--- src/rtl/fifo_wr_arb.sv ---
// fifo_wr_arb: round-robin arbiter for the write side of a single fifo.
// A requester gets a grant only if the fifo can absorb a full burst.
// The burst ends on the requester's last beat, after MAX_BURST beats,
// or when the requester stays silent for IDLE_TIMEOUT cycles (0 = never).
module fifo_wr_arb #(
    parameter int NREQ         = 4,
    parameter int DATA_WIDTH   = 72,
    parameter int ADDR_WIDTH   = 9,
    parameter int MAX_BURST    = 16,
    parameter int IDLE_TIMEOUT = 64
) (
    input  logic                         clk,
    input  logic                         clr_n,
    input  logic [NREQ-1:0]              req_valid,
    input  logic [NREQ*DATA_WIDTH-1:0]   req_data,
    input  logic [NREQ-1:0]              req_last,
    output logic [NREQ-1:0]              req_ready,
    output logic [DATA_WIDTH-1:0]        fifo_din,
    output logic                         fifo_wr_en,
    input  logic                         fifo_full,
    input  logic [ADDR_WIDTH-1:0]        fifo_elemcnt,
    output logic [NREQ-1:0]              grant,
    output logic                         abort
);
    localparam int PW = (NREQ > 1) ? $clog2(NREQ) : 1;
    localparam int BW = $clog2(MAX_BURST + 1);
    localparam int IW = (IDLE_TIMEOUT > 0) ? $clog2(IDLE_TIMEOUT + 1) : 1;

    localparam logic [ADDR_WIDTH:0] CAPACITY   = {1'b0, {ADDR_WIDTH{1'b1}}};
    localparam logic [ADDR_WIDTH:0] BURST_ROOM = (ADDR_WIDTH + 1)'(MAX_BURST);
    localparam logic [BW-1:0]       BEAT_LAST  = BW'(MAX_BURST - 1);
    localparam logic [IW-1:0]       IDLE_LAST  = IW'((IDLE_TIMEOUT > 0) ? IDLE_TIMEOUT - 1 : 0);

    typedef enum logic {
        IDLE  = 1'b0,
        BURST = 1'b1
    } state_t;

    state_t          state;
    logic [PW-1:0]   rr_ptr;
    logic [BW-1:0]   beat_cnt;
    logic [IW-1:0]   idle_cnt;

    logic [ADDR_WIDTH:0] free_space;
    logic                eligible;
    logic [PW-1:0]       pick;
    logic [PW-1:0]       cand;
    logic                found;
    logic                own_valid;
    logic                own_last;
    logic [DATA_WIDTH-1:0] own_data;
    logic                beat;
    logic                burst_end;
    logic                timeout;

    // Free space never goes negative: elemcnt is at most 2^ADDR_WIDTH-1.
    assign free_space = CAPACITY - {1'b0, fifo_elemcnt};
    assign eligible   = (|req_valid) && (free_space >= BURST_ROOM);

    // Rotating priority: first valid requester strictly after rr_ptr.
    always_comb begin
        pick  = rr_ptr;
        found = 1'b0;
        cand  = '0;
        for (int k = 1; k <= NREQ; k++) begin
            cand = PW'((int'(rr_ptr) + k) % NREQ);
            if (!found && req_valid[cand]) begin
                pick  = cand;
                found = 1'b1;
            end
        end
    end

    // Select the current owner's beat signals; rr_ptr holds the owner during a burst.
    always_comb begin
        own_valid = 1'b0;
        own_last  = 1'b0;
        own_data  = '0;
        for (int i = 0; i < NREQ; i++) begin
            if (rr_ptr == PW'(i)) begin
                own_valid = req_valid[i];
                own_last  = req_last[i];
                own_data  = req_data[i*DATA_WIDTH +: DATA_WIDTH];
            end
        end
    end

    assign beat      = (state == BURST) && own_valid && !fifo_full;
    assign burst_end = beat && (own_last || (beat_cnt == BEAT_LAST));
    assign timeout   = (IDLE_TIMEOUT != 0) && (state == BURST) && !beat && (idle_cnt == IDLE_LAST);

    // Combinational write path to the fifo; quiet outside a burst.
    always_comb begin
        req_ready  = '0;
        fifo_din   = '0;
        fifo_wr_en = 1'b0;
        if (state == BURST) begin
            for (int i = 0; i < NREQ; i++) begin
                if (rr_ptr == PW'(i)) begin
                    req_ready[i] = !fifo_full;
                end
            end
            fifo_din   = own_data;
            fifo_wr_en = beat;
        end
    end

    // Arbitration FSM with registered grant and abort.
    always_ff @(posedge clk or negedge clr_n) begin
        if (!clr_n) begin
            state    <= IDLE;
            grant    <= '0;
            rr_ptr   <= PW'(NREQ - 1);
            beat_cnt <= '0;
            idle_cnt <= '0;
            abort    <= 1'b0;
        end else begin
            abort <= 1'b0;
            case (state)
                IDLE: begin
                    if (eligible) begin
                        grant    <= {{(NREQ-1){1'b0}}, 1'b1} << pick;
                        rr_ptr   <= pick;
                        beat_cnt <= '0;
                        idle_cnt <= '0;
                        state    <= BURST;
                    end
                end
                BURST: begin
                    if (beat) begin
                        beat_cnt <= beat_cnt + BW'(1);
                        idle_cnt <= '0;
                        if (burst_end) begin
                            grant <= '0;
                            state <= IDLE;
                        end
                    end else begin
                        if (idle_cnt != {IW{1'b1}}) begin
                            idle_cnt <= idle_cnt + IW'(1);
                        end
                        // rr_ptr is left on the aborted requester so it ranks last next round.
                        if (timeout) begin
                            grant <= '0;
                            abort <= 1'b1;
                            state <= IDLE;
                        end
                    end
                end
                default: begin
                    grant <= '0;
                    state <= IDLE;
                end
            endcase
        end
    end

endmodule

--- config.mk ---
export PLATFORM = ihp-sg13g2
export DESIGN_NAME = fifo_wr_arb
export DESIGN_NICKNAME = d
export VERILOG_FILES = /design/src/rtl/fifo_wr_arb.sv
export SDC_FILE = /design/constraint.sdc
export NUM_CORES = 1
export LEC_CHECK = 0
export ABC_AREA = 1
export BUFFER_PORTS_ARGS = -buffer_cell sg13g2_buf_2
export CAP_MARGIN = 20
export CORE_MARGIN = 20
export CORE_UTILIZATION = 36
export DETAILED_ROUTE_END_ITERATION = 16
export PLACE_DENSITY = 0.82
export SYNTH_ARGS = -nofsm -noshare
export SYNTH_HDL_FRONTEND = slang
export SYNTH_SLANG_ARGS = --single-unit
--- constraint.sdc ---
create_clock -name clk -period 1.6 [get_ports clk]
set_input_delay 0.32 -clock clk [delete_from_list [all_inputs] [get_ports clk]]
set_output_delay 0.32 -clock clk [all_outputs]
set_load 0.02 [all_outputs]
# == Word-level counts from Yosys, hierarchy flattened ==
# Cells that the tools add are included.
# Widths: inputs -> output; s select.
# word_totals
reg_bits,20
input_bits,308
# classes
add_sub_neg,7
n_lt_le_gt_ge,5
n_eq_ne,11
n_shift,1
n_mux,54
n_bitwise,1
n_reduce_logical,21
# op_table
cell,n
$mux 72,5
$mux 1,27
$mux 7,3
$mux 4,5
$pmux 7 s2,1
$lt 2x3->1 const B,4
$ge 10x5->1 const B,1
$mux 5,2
$pmux 5 s2,1
$sub 9x9->10 const A,1
$logic_and 1x1->1,9
$bmux 1 s2,4
$mux 2,4
$pmux 4 s2,1
$add 7x1->7 const B,1
$eq 7x6->1 const B,1
$ne 7x7->1 const B,1
$ne 3x1->1 const B,2
$reduce_and 2->1,3
$add 5x1->5 const B,1
$eq 5x4->1 const B,1
$logic_not 1->1,5
$add 2x1->2 const B,2
$add 2x2->2 const B,2
12 further kinds,13

# == Depth between registers and ports, before layout ==
# Gate-level depths: netlist of run 1.
# depth
ltp_word,16
depth_mapped,13
mapped_depth_nobuf,12

# == Worst setup path after synthesis of run 1 ==
# Ideal clock, no wire load.
# synth_path
path_type,reg-to-output
start,register rr_ptr[0]
end,output port fifo_din[10]
arrival_time_ns,1.036
slack_ns,0.244
stages_incl_launch_ff,7
path_cell_list,dfrbpq_1 buf_16 nand2_1 inv_1 buf_1 a22oi_1 a21oi_1
# synth_between
elab_chain_len,6
word_cells_on_any_way,9
# synth_rtl
item,line,source
from (decl),40,logic [PW-1:0] rr_ptr;
from (signal assigned),113,rr_ptr <= PW'(NREQ - 1);
from (signal assigned),123,rr_ptr <= pick;
$logic_not 2->1,80,if (rr_ptr == PW'(i)) begin
$mux 72 (3 in a row),80,
$mux 72 *,80,
$mux 72 *,97,if (state == BURST) begin
to (decl),18,"output logic [DATA_WIDTH-1:0] fifo_din,"
# Every way passes the cells marked *; elsewhere a longest branch is shown, timed or not.

# == Worst setup path after layout of run 1 ==
# layout_path
start,register rr_ptr[1]
end,output port fifo_din[55]
# Same word-level chain as after synthesis.

==> results of run 1 <==
## cell usage after synthesis, types with 2 or more instances
cell / n
nor2_2: 4
nand4_1: 2
xnor2_1: 2
nor2b_2: 2
nor2_1: 22
nand2b_1: 3
nand3_1: 13
inv_2: 3
o21ai_1: 9
inv_1: 18
buf_1: 37
nor2b_1: 6
a21oi_1: 84
nand2_1: 61
a22oi_1: 144
nand2_2: 7
dfrbpq_1: 20
buf_8: 3
## worst min-delay path, delay by kind of cell (launching register included)
family	cells	cell delay (ns)
flip-flops	1	0.18
AO/OA/AOI/OAI	1	0.05
AND/OR/NAND/NOR	1	0.03
## registers in the layout, indices dropped and copies added, names as in the netlist
register	flops
idle_cnt	7
abort	1
state	1
beat_cnt	5
rr_ptr	2
grant	4
## worst min path at each step
stage | from | endpoint | slack (ns) | depth (start not counted)
after detailed placement | beat_cnt[3] | beat_cnt[3] | 0.28 | 2
final | beat_cnt[3] | beat_cnt[3] | 0.29 | 2
after floorplan | beat_cnt[3] | beat_cnt[3] | 0.26 | 2
after global routing | beat_cnt[3] | beat_cnt[3] | 0.30 | 2
after global placement | beat_cnt[3] | beat_cnt[3] | 0.27 | 2
after CTS | beat_cnt[3] | beat_cnt[3] | 0.29 | 2
## power by group
part	switching, µW	total, µW	internal [µW]
logic	3300	5450	2140
clock network	102	217	115
registers	87.2	989	902
total	3490	6660	3160
## metrics by stage
| stage | util | area [µm²] | power (µW) |
|---|---|---|---|
| 3_3_place_gp | 0.664 | 8820 | 6050 |
| 4_1_cts | 0.671 | 8910 | 6450 |
| 2_1_floorplan | - | 4970 | 3940 |
| 3_5_place_dp | 0.664 | 8820 | 6200 |
| 5_1_grt | 0.681 | 9040 | 7060 |
| 6_report | 0.681 | 9040 | 6660 |
## timing repair
action | in CTS | in global routing
resized for setup | 8 | 20
pin swaps | 0 | 2
setup buffers | 0 | 6
setup endpoints to repair | 72 | 68
## kinds of logic after synthesis
kind of cell           count (synthesis)  synth area share
XOR/XNOR                               2           0.00584
flip-flops                            20             0.197
AO/OA/AOI/OAI                        237             0.484
AND/OR/NAND/NOR                      122             0.199
buffers and inverters                 65             0.110
multiplexers                           1           0.00365
## final cells by class
type / count / area, µm²
Fill cell: 750 / 4240
Multi-Input combinational cell: 362 / 3470
Timing Repair Buffer: 472 / 4360
Sequential cell: 20 / 983
Clock buffer: 5 / 72.6
Inverter: 23 / 165
## routing by layer
layer / global-route usage / vias up
Metal5: 0 / -
Metal4: 0.0253 / 4
Metal3: 0.236 / 345
Metal2: 0.386 / 2584
Metal1: - / 2578
==> flow_metrics.env, run 1 <==
export IMPL_status="finished, final reports clean"
export IMPL_antenna_found_initial=0
export IMPL_grt_pass1_vias=5039
export IMPL_grt_max_degree=9
export IMPL_final_nets=1192
export IMPL_top_layer_used="Metal5"
export IMPL_route_metal3_wl_um=13700
export IMPL_period_needed_ns=1.53
export IMPL_cts_sinks=20
export IMPL_drv_slew=0
export IMPL_preCtsSetupSlack_ns=0.00677
export IMPL_synth_top_area_cell="a22oi_1"
export IMPL_synth_seq_area_share=0.197
export IMPL_yosysTopAreaCellShare=0.314
export IMPL_yosys_area_mm2=0.00497
export IMPL_rrSetupSlack_ns=0.13
export IMPL_crit_chain="inv_4, nor2_1, buf_8, buf_1, buf_2, a22oi_1, a21oi_1, buf_2"
export IMPL_path_clk_slew_ns=0.04
export IMPL_drv_fanout=0
export IMPL_synth_area_mm2=0.00497
export IMPL_finalCritPeriodShare=0.958
export IMPL_cts_tree="done"
export IMPL_routed_wl_um=31100
export IMPL_drc=0
export IMPL_cp_end_kind="output pin"
export IMPL_vias_per_cell=6.25
export IMPL_ys_ff_latch=20
export IMPL_core_area_mm2=0.0133
export IMPL_cp_arrival_ns=1.21
export IMPL_cts_htree_levels=2
export IMPL_wl_per_cell_um=35.3
export IMPL_grt_remaining_overflow=0
export IMPL_crit_end="fifo_din[55]"
export IMPL_fin_ws_ns=0.0674
export IMPL_cts_root_buffer_cell="buf_4"
export IMPL_synthCells=447
export IMPL_fin_worst_skew_ns=0.00282
export IMPL_first_pass_iters=4
export IMPL_path_depth=8
export IMPL_tns_ns=0
export IMPL_drive_gt1_frac=0.518
export IMPL_via_count=5511
export IMPL_tightest_slew_ns=0.257
export IMPL_gp_congestion=0.678
export IMPL_drv_cap=0
export IMPL_insertion_delay_ns=0.18
export IMPL_worstSetupPathType="reg2out"
export IMPL_ant_nets=0
export IMPL_fin_hold_ws_ns=0.291
export IMPL_die_area_mm2=0.0248
export IMPL_crit_slowest_cell="dfrbpq_2"
export IMPL_cp_num_buf_inv=5
export IMPL_port_buffers=385
export IMPL_die_width_um=158
export IMPL_timing_rr_end="grant[3]"
export IMPL_hp_class="reg2reg"
export IMPL_wl_metal2_um=14500
export IMPL_cp_startpoint="rr_ptr[1]"
export IMPL_syn_area_per_cell_um2=11.1
export IMPL_hpwl_um=28000
export IMPL_fmax_ghz=0.652
export IMPL_initial_utilization=0.374
export IMPL_n_tap_cell=0
export IMPL_path_delay_family="buffers and inverters"
export IMPL_finalSetupViolCount=0
export IMPL_grt_pass1_wl_um=41300
export IMPL_die_h_um=158
export IMPL_gr_usage_all_layers=0.157
export IMPL_ctsHoldBuffers=0
export IMPL_layout_common_cells="buf_2 (407), a22oi_1 (144), a21oi_1 (81), nand2_1 (60), buf_1 (47)"
export IMPL_layout_commonest_cell="buf_2"
export IMPL_area_growth_pct=81.9
export IMPL_slew_headroom=0.897
export IMPL_final_cells=882
export IMPL_diodes=0
export IMPL_r2r_start="rr_ptr[0]"
export IMPL_place_inst=871
export IMPL_wl_metal4_um=2800
export IMPL_synth_fp_nets=755
export IMPL_slowest_delay_ns=0.22
export IMPL_hold_violations=0
export IMPL_rows=30
export IMPL_synth_area_top_cells="a22oi_1 (31%), dfrbpq_1 (20%), a21oi_1 (15%)"
export IMPL_cts_made_buffers=5
export IMPL_rr_worst_depth=13
export IMPL_critPathRequiredTime_ns=1.28
export IMPL_synth_cell_type_count=25
export IMPL_vdd_drop_max_uv=12900
export IMPL_synth_main_ff_cell="dfrbpq_1"
export IMPL_leakage_uw=0.329
export IMPL_io_pins=390
export IMPL_power_density_mw_per_mm2=736
export IMPL_ys_warnings_count=1
export IMPL_drtIter0Drc=341
export IMPL_crit_top_cell="buf_2"
export IMPL_clock_path_buffers=2
export IMPL_cp_max_fo=8
export IMPL_start_kind="flop"
No activity file was read; power rests on OpenSTA's default activity.
==> run 2: changes to the inputs <==
- CORE_UTILIZATION: 36 -> 39
- PLACE_DENSITY: 0.82 -> 0.88
- clock period: 1.6 -> 1.87 ns (I/O delays scaled with it)
==> run 2 against run 1 <==
Global-route usage is 1.4 points higher. Clock power is 13% lower. Sequential cell count did not move. Register-to-register slack gained 0.25 ns. Worst setup slack better by 0.071 ns. Clock skew rose by 0.0036 ns. Cell count shrank 2.3%. Non-clock buffer count decreased by 20. Critical path type unchanged. Combinational power fell by 20%. Die area fell by 5.8%. Sequential power down 14%.
==> flow_metrics.env, run 2 (synthesis gave the netlist of run 1 again) <==
export IMPL_status="finished, final reports clean"
export IMPL_fin_hold_ws_ns=0.299
export IMPL_n_tap_cell=0
export IMPL_insertion_delay_ns=0.19
export IMPL_ctsHoldBuffers=0
export IMPL_critPathRequiredTime_ns=1.50
export IMPL_die_h_um=153
export IMPL_multi_input_area_mm2=0.00345
export IMPL_final_nets=1172
export IMPL_drtIter0Drc=307
export IMPL_finalCritPeriodShare=0.926
export IMPL_gr_usage_all_layers=0.170
export IMPL_routed_wl_um=30900
export IMPL_nFillCells=691
export IMPL_drv_fanout=0
export IMPL_ant_nets=0
export IMPL_leakage_uw=0.281
export IMPL_grt_pass1_vias=5032
export IMPL_cts_made_buffers=5
export IMPL_grt_remaining_overflow=0
export IMPL_timing_rr_end="grant[3]"
export IMPL_rrSetupSlack_ns=0.38
export IMPL_io_pins=390
export IMPL_seq_area_um2=982
export IMPL_largest_register_ffs=7
export IMPL_core_area_mm2=0.0123
export IMPL_hp_class="reg2reg"
export IMPL_final_cells=862
export IMPL_via_count=5484
export IMPL_cts_htree_levels=2
export IMPL_place_inst=857
export IMPL_hold_violations=0
export IMPL_vias_per_cell=6.36
export IMPL_cts_tree="done"
export IMPL_drive_gt1_frac=0.495
export IMPL_wl_per_cell_um=35.8
export IMPL_top_regs="idle_cnt x7, beat_cnt x5, grant x4"
export IMPL_layout_commonest_cell="buf_2"
export IMPL_die_width_um=153
export IMPL_area_growth_pct=75.3
export IMPL_cts_root_buffer_cell="buf_4"
export IMPL_fmax_ghz=0.578
export IMPL_layout_common_cells="buf_2 (395), a22oi_1 (144), a21oi_1 (84), nand2_1 (60), buf_1 (53)"
export IMPL_drv_slew=0
export IMPL_path_clk_slew_ns=0.04
export IMPL_period_needed_ns=1.73
export IMPL_postCtsSetupBuffers=0
export IMPL_drv_cap=0
export IMPL_drc=0
export IMPL_vdd_drop_max_uv=19000
export IMPL_first_pass_iters=4
export IMPL_cts_sinks=20
export IMPL_r2r_start="rr_ptr[0]"
export IMPL_grt_max_degree=9
export IMPL_preCtsSetupSlack_ns=0.177
export IMPL_start_kind="flop"
export IMPL_top_register="idle_cnt"
export IMPL_cp_arrival_ns=1.36
export IMPL_finalSetupViolCount=0
export IMPL_grt_pass1_wl_um=43000
export IMPL_tightest_slew_ns=0.257
export IMPL_worstSetupPathType="reg2out"
export IMPL_fin_ws_ns=0.139
export IMPL_diodes=0
export IMPL_rsz0062_at_grt="false"
export IMPL_die_area_mm2=0.0234
export IMPL_initial_utilization=0.404
export IMPL_clock_path_buffers=2
export IMPL_power_density_mw_per_mm2=620
export IMPL_fin_worst_skew_ns=0.00640
export IMPL_hold_depth=2
export IMPL_gp_congestion=0.778
export IMPL_fin_total_pwr_uw=5410
export IMPL_min_to="beat_cnt[3]"
export IMPL_tns_ns=0
export IMPL_min_from="beat_cnt[3]"
export IMPL_antenna_found_initial=0
export IMPL_cp_end_kind="output pin"
export IMPL_slew_headroom=0.898
export IMPL_hpwl_um=28200
export IMPL_cp_startpoint="rr_ptr[1]"
export IMPL_cp_max_fo=8
export IMPL_port_buffers=385
export IMPL_rr_worst_depth=11
export IMPL_rows=29
-- run 2: cell count changes in the layout (fill, tap and decap cells not counted), sizes merged --
cell,previous run,this run
buf,477,457
-- run 2: area by class of cell --
class / count / share of cell area
multi-input cells: 362 / 0.396
repair buffers: 452 / 0.466
flip-flops and latches: 20 / 0.113
inverters: 23 / 0.0177
clock buffers: 5 / 0.00832
-- run 2: metal layers --
metal   vias up  global-route usage  wire, µm  share of wire
Metal5        -             0.00618       339          0.011
Metal4       24              0.0359      3430           0.11
Metal3      411               0.262     13800           0.45
Metal2     2511               0.398     13300           0.43
Metal1     2538                   -         -              -
-- run 2: worst max-delay path by stage --
stage / end / slack [ns] / cells past startpoint
finish: fifo_din[37] / 0.14 / 8
global route: fifo_din[36] / 0.04 / 8
CTS: fifo_din[61] / 0.006 / 7
detailed placement: fifo_din[17] / 0.18 / 7
global placement: fifo_din[12] / 0.26 / 7
floorplan: fifo_din[10] / 0.46 / 6
-- run 2: power breakdown --
part / total [µW] / internal, µW / switching [µW]
Clock: 188 / 98.2 / 90.1
Combinational: 4370 / 1620 / 2750
Sequential: 847 / 770 / 77.0
Total: 5410 / 2490 / 2920
-- run 2: through the flow --
step / area, µm² / utilization
after global routing: 8720 / 0.708
final: 8720 / 0.708
after global placement: 8640 / 0.701
after detailed placement: 8640 / 0.701
after floorplan: 4970 / -
after CTS: 8710 / 0.707
-- run 2: repair_timing --
action                                 in CTS  in global routing
setup endpoints to repair                   8                 58
gates resized for setup                     1                  4
cloned                                      0                  0
endpoints found under the hold margin       0                  0
-- run 2: worst max-delay path: stages, from the launching register on --
cell and delay [ns]:
dfrbpq_1 0.23, inv_4 0.05, nor2_1 0.09, buf_8 0.11
buf_1 0.17, buf_1 0.18, a22oi_1 0.10, a21oi_1 0.11
buf_2 0.13
==> run 3: changes to the inputs <==
- REMOVE_ABC_BUFFERS: default -> 1
==> run 3 against run 2 <==
Clock-buffer cell count unchanged. Maximum frequency is 2.2% lower. Cell count increased by 0.12%. Via count is 0.38% higher. Critical endpoint is now fifo_din[62]. Largest cell class unchanged. Global-route usage shrank 0.54 points. Design area is 0.10% lower. Worst setup slack worse by 0.039 ns. Critical path depth is the same. Die area is the same.
==> flow_metrics.env, run 3 (synthesis gave the netlist of run 1 again) <==
export IMPL_internal_power_uw=2470
export IMPL_hp_class="reg2reg"
export IMPL_grt_pass1_wl_um=41800
export IMPL_n_tap_cell=0
export IMPL_timing_rr_end="idle_cnt[1]"
export IMPL_fin_util=0.707
export IMPL_pwr_share_comb=0.809
export IMPL_cp_startpoint="rr_ptr[0]"
export IMPL_multi_input_area_mm2=0.00345
export IMPL_crit_slowest_cell="dfrbpq_2"
export IMPL_ant_nets=0
export IMPL_hpwl_um=27400
export IMPL_io_pins=390
export IMPL_area_growth_pct=75.2
export IMPL_path_depth=8
export IMPL_critPathRequiredTime_ns=1.50
export IMPL_rows=29
export IMPL_tns_ns=0
export IMPL_routed_wl_um=30200
export IMPL_power_share_sequential=0.158
export IMPL_power_density_mw_per_mm2=621
export IMPL_die_width_um=153
export IMPL_fin_ws_ns=0.0996
export IMPL_die_h_um=153
export IMPL_die_area_mm2=0.0234
export IMPL_status="finished, final reports clean"
export IMPL_fin_worst_skew_ns=0.00135
export IMPL_diodes=0
export IMPL_preCtsSetupSlack_ns=0.118
export IMPL_initial_utilization=0.404
export IMPL_vias_per_cell=6.38
export IMPL_tightest_slew_ns=0.257
export IMPL_switchingPower_uw=2940
export IMPL_first_pass_iters=5
export IMPL_layout_common_cells="buf_2 (396), a22oi_1 (144), a21oi_1 (84), nand2_1 (61), buf_1 (54)"
export IMPL_top_register="idle_cnt"
export IMPL_crit_chain="nand2_2, inv_1, buf_8, buf_2, buf_1, a22oi_1, a21oi_1, buf_2"
export IMPL_antenna_found_initial=0
export IMPL_drive_gt1_frac=0.494
export IMPL_start_kind="flop"
export IMPL_pwr_share_clk=0.033
export IMPL_nFillCells=658
export IMPL_crit_top_cell="buf_2"
export IMPL_drtIter0Drc=421
export IMPL_wl_per_cell_um=35.0
export IMPL_period_needed_ns=1.77
export IMPL_switching_share=0.543
export IMPL_worstSetupPathType="reg2out"
export IMPL_seq_area_um2=982
export IMPL_cts_sinks=20
export IMPL_largest_register_ffs=7
export IMPL_grt_max_degree=9
export IMPL_drv_fanout=0
export IMPL_layout_commonest_cell="buf_2"
export IMPL_insertion_delay_ns=0.18
export IMPL_port_buffers=385
export IMPL_cts_made_buffers=5
export IMPL_drc=0
export IMPL_cp_num_buf_inv=5
export IMPL_final_nets=1173
export IMPL_core_area_mm2=0.0123
export IMPL_cts_root_buffer_cell="buf_4"
export IMPL_ctsHoldBuffers=0
export IMPL_gp_congestion=0.784
export IMPL_cp_max_fo=8
export IMPL_fmax_ghz=0.565
export IMPL_rrSetupSlack_ns=0.46
export IMPL_hold_depth=2
export IMPL_drv_slew=0
export IMPL_vdd_drop_max_uv=13100
export IMPL_path_clk_slew_ns=0.04
export IMPL_crit_end="fifo_din[62]"
export IMPL_gr_usage_all_layers=0.165
export IMPL_drv_cap=0
export IMPL_path_delay_family="buffers and inverters"
export IMPL_fin_area_mm2=0.00871
export IMPL_leakage_uw=0.289
export IMPL_slew_headroom=0.897
export IMPL_cts_tree="done"
export IMPL_top_regs="idle_cnt x7, beat_cnt x5, grant x4"
export IMPL_dpl_cell_area_mm2=0.00862
export IMPL_r2r_start="rr_ptr[0]"
export IMPL_finalCritPeriodShare=0.947
export IMPL_rr_worst_depth=12
export IMPL_finalSetupViolCount=0
export IMPL_hold_violations=0
export IMPL_cts_htree_levels=2
export IMPL_grt_remaining_overflow=0
export IMPL_via_count=5505
export IMPL_fin_total_pwr_uw=5410
export IMPL_grt_pass1_vias=4938
export IMPL_clock_path_buffers=2
export IMPL_cp_arrival_ns=1.40
export IMPL_slowest_delay_ns=0.27
export IMPL_cp_end_kind="output pin"
run 3: changes by cell type in the layout (fill, tap and decap cells not counted), sizes merged:
cell / delta
buf: +1
run 3: worst min path at each step:
stage,from,endpoint,slack (ns)
after floorplan,beat_cnt[3],beat_cnt[3],0.26
after global placement,beat_cnt[3],beat_cnt[3],0.27
after detailed placement,beat_cnt[3],beat_cnt[3],0.28
after CTS,beat_cnt[3],beat_cnt[3],0.29
after global routing,beat_cnt[4],beat_cnt[4],0.32
final,beat_cnt[3],beat_cnt[3],0.29
run 3: power by group through the flow:
| stage | sequential, µW | clock (µW) | combinational, µW |
|---|---|---|---|
| floorplan | 870 | 0 | 2340 |
| global placement | 852 | 0 | 4140 |
| detailed placement | 855 | 0 | 4280 |
| CTS | 852 | 183 | 4290 |
| global route | 865 | 203 | 4670 |
| finish | 854 | 180 | 4380 |
run 3: area by class of cell:
cell class              instances  area share
multi-input cells             362       0.396
flip-flops and latches         20       0.113
repair buffers                453       0.466
inverters                      23      0.0175
clock buffers                   5     0.00833
run 3: worst min-delay path: stages (launching register included):
cell	delay, ns
dfrbpq_1	0.18
a21oi_1	0.05
nor2b_1	0.03
run 3: layer usage:
layer | GRT usage | wire length, µm
Metal2 | 0.397 | 13500
Metal3 | 0.261 | 13700
Metal4 | 0.0179 | 2670
Metal5 | 0.00211 | 335
run 3: per-stage QoR:
| step | hold slack (ns) | instances |
|---|---|---|
| floorplan | 0.262 | 405 |
| global placement | 0.272 | 858 |
| detailed placement | 0.277 | 858 |
| CTS | 0.287 | 863 |
| global route | 0.316 | 863 |
| finish | 0.287 | 863 |
run 3: timing repair:
action,in CTS,in global routing
cloned,0,0
setup buffers,0,0
endpoints found under the setup margin,29,48
gates resized for setup,1,8
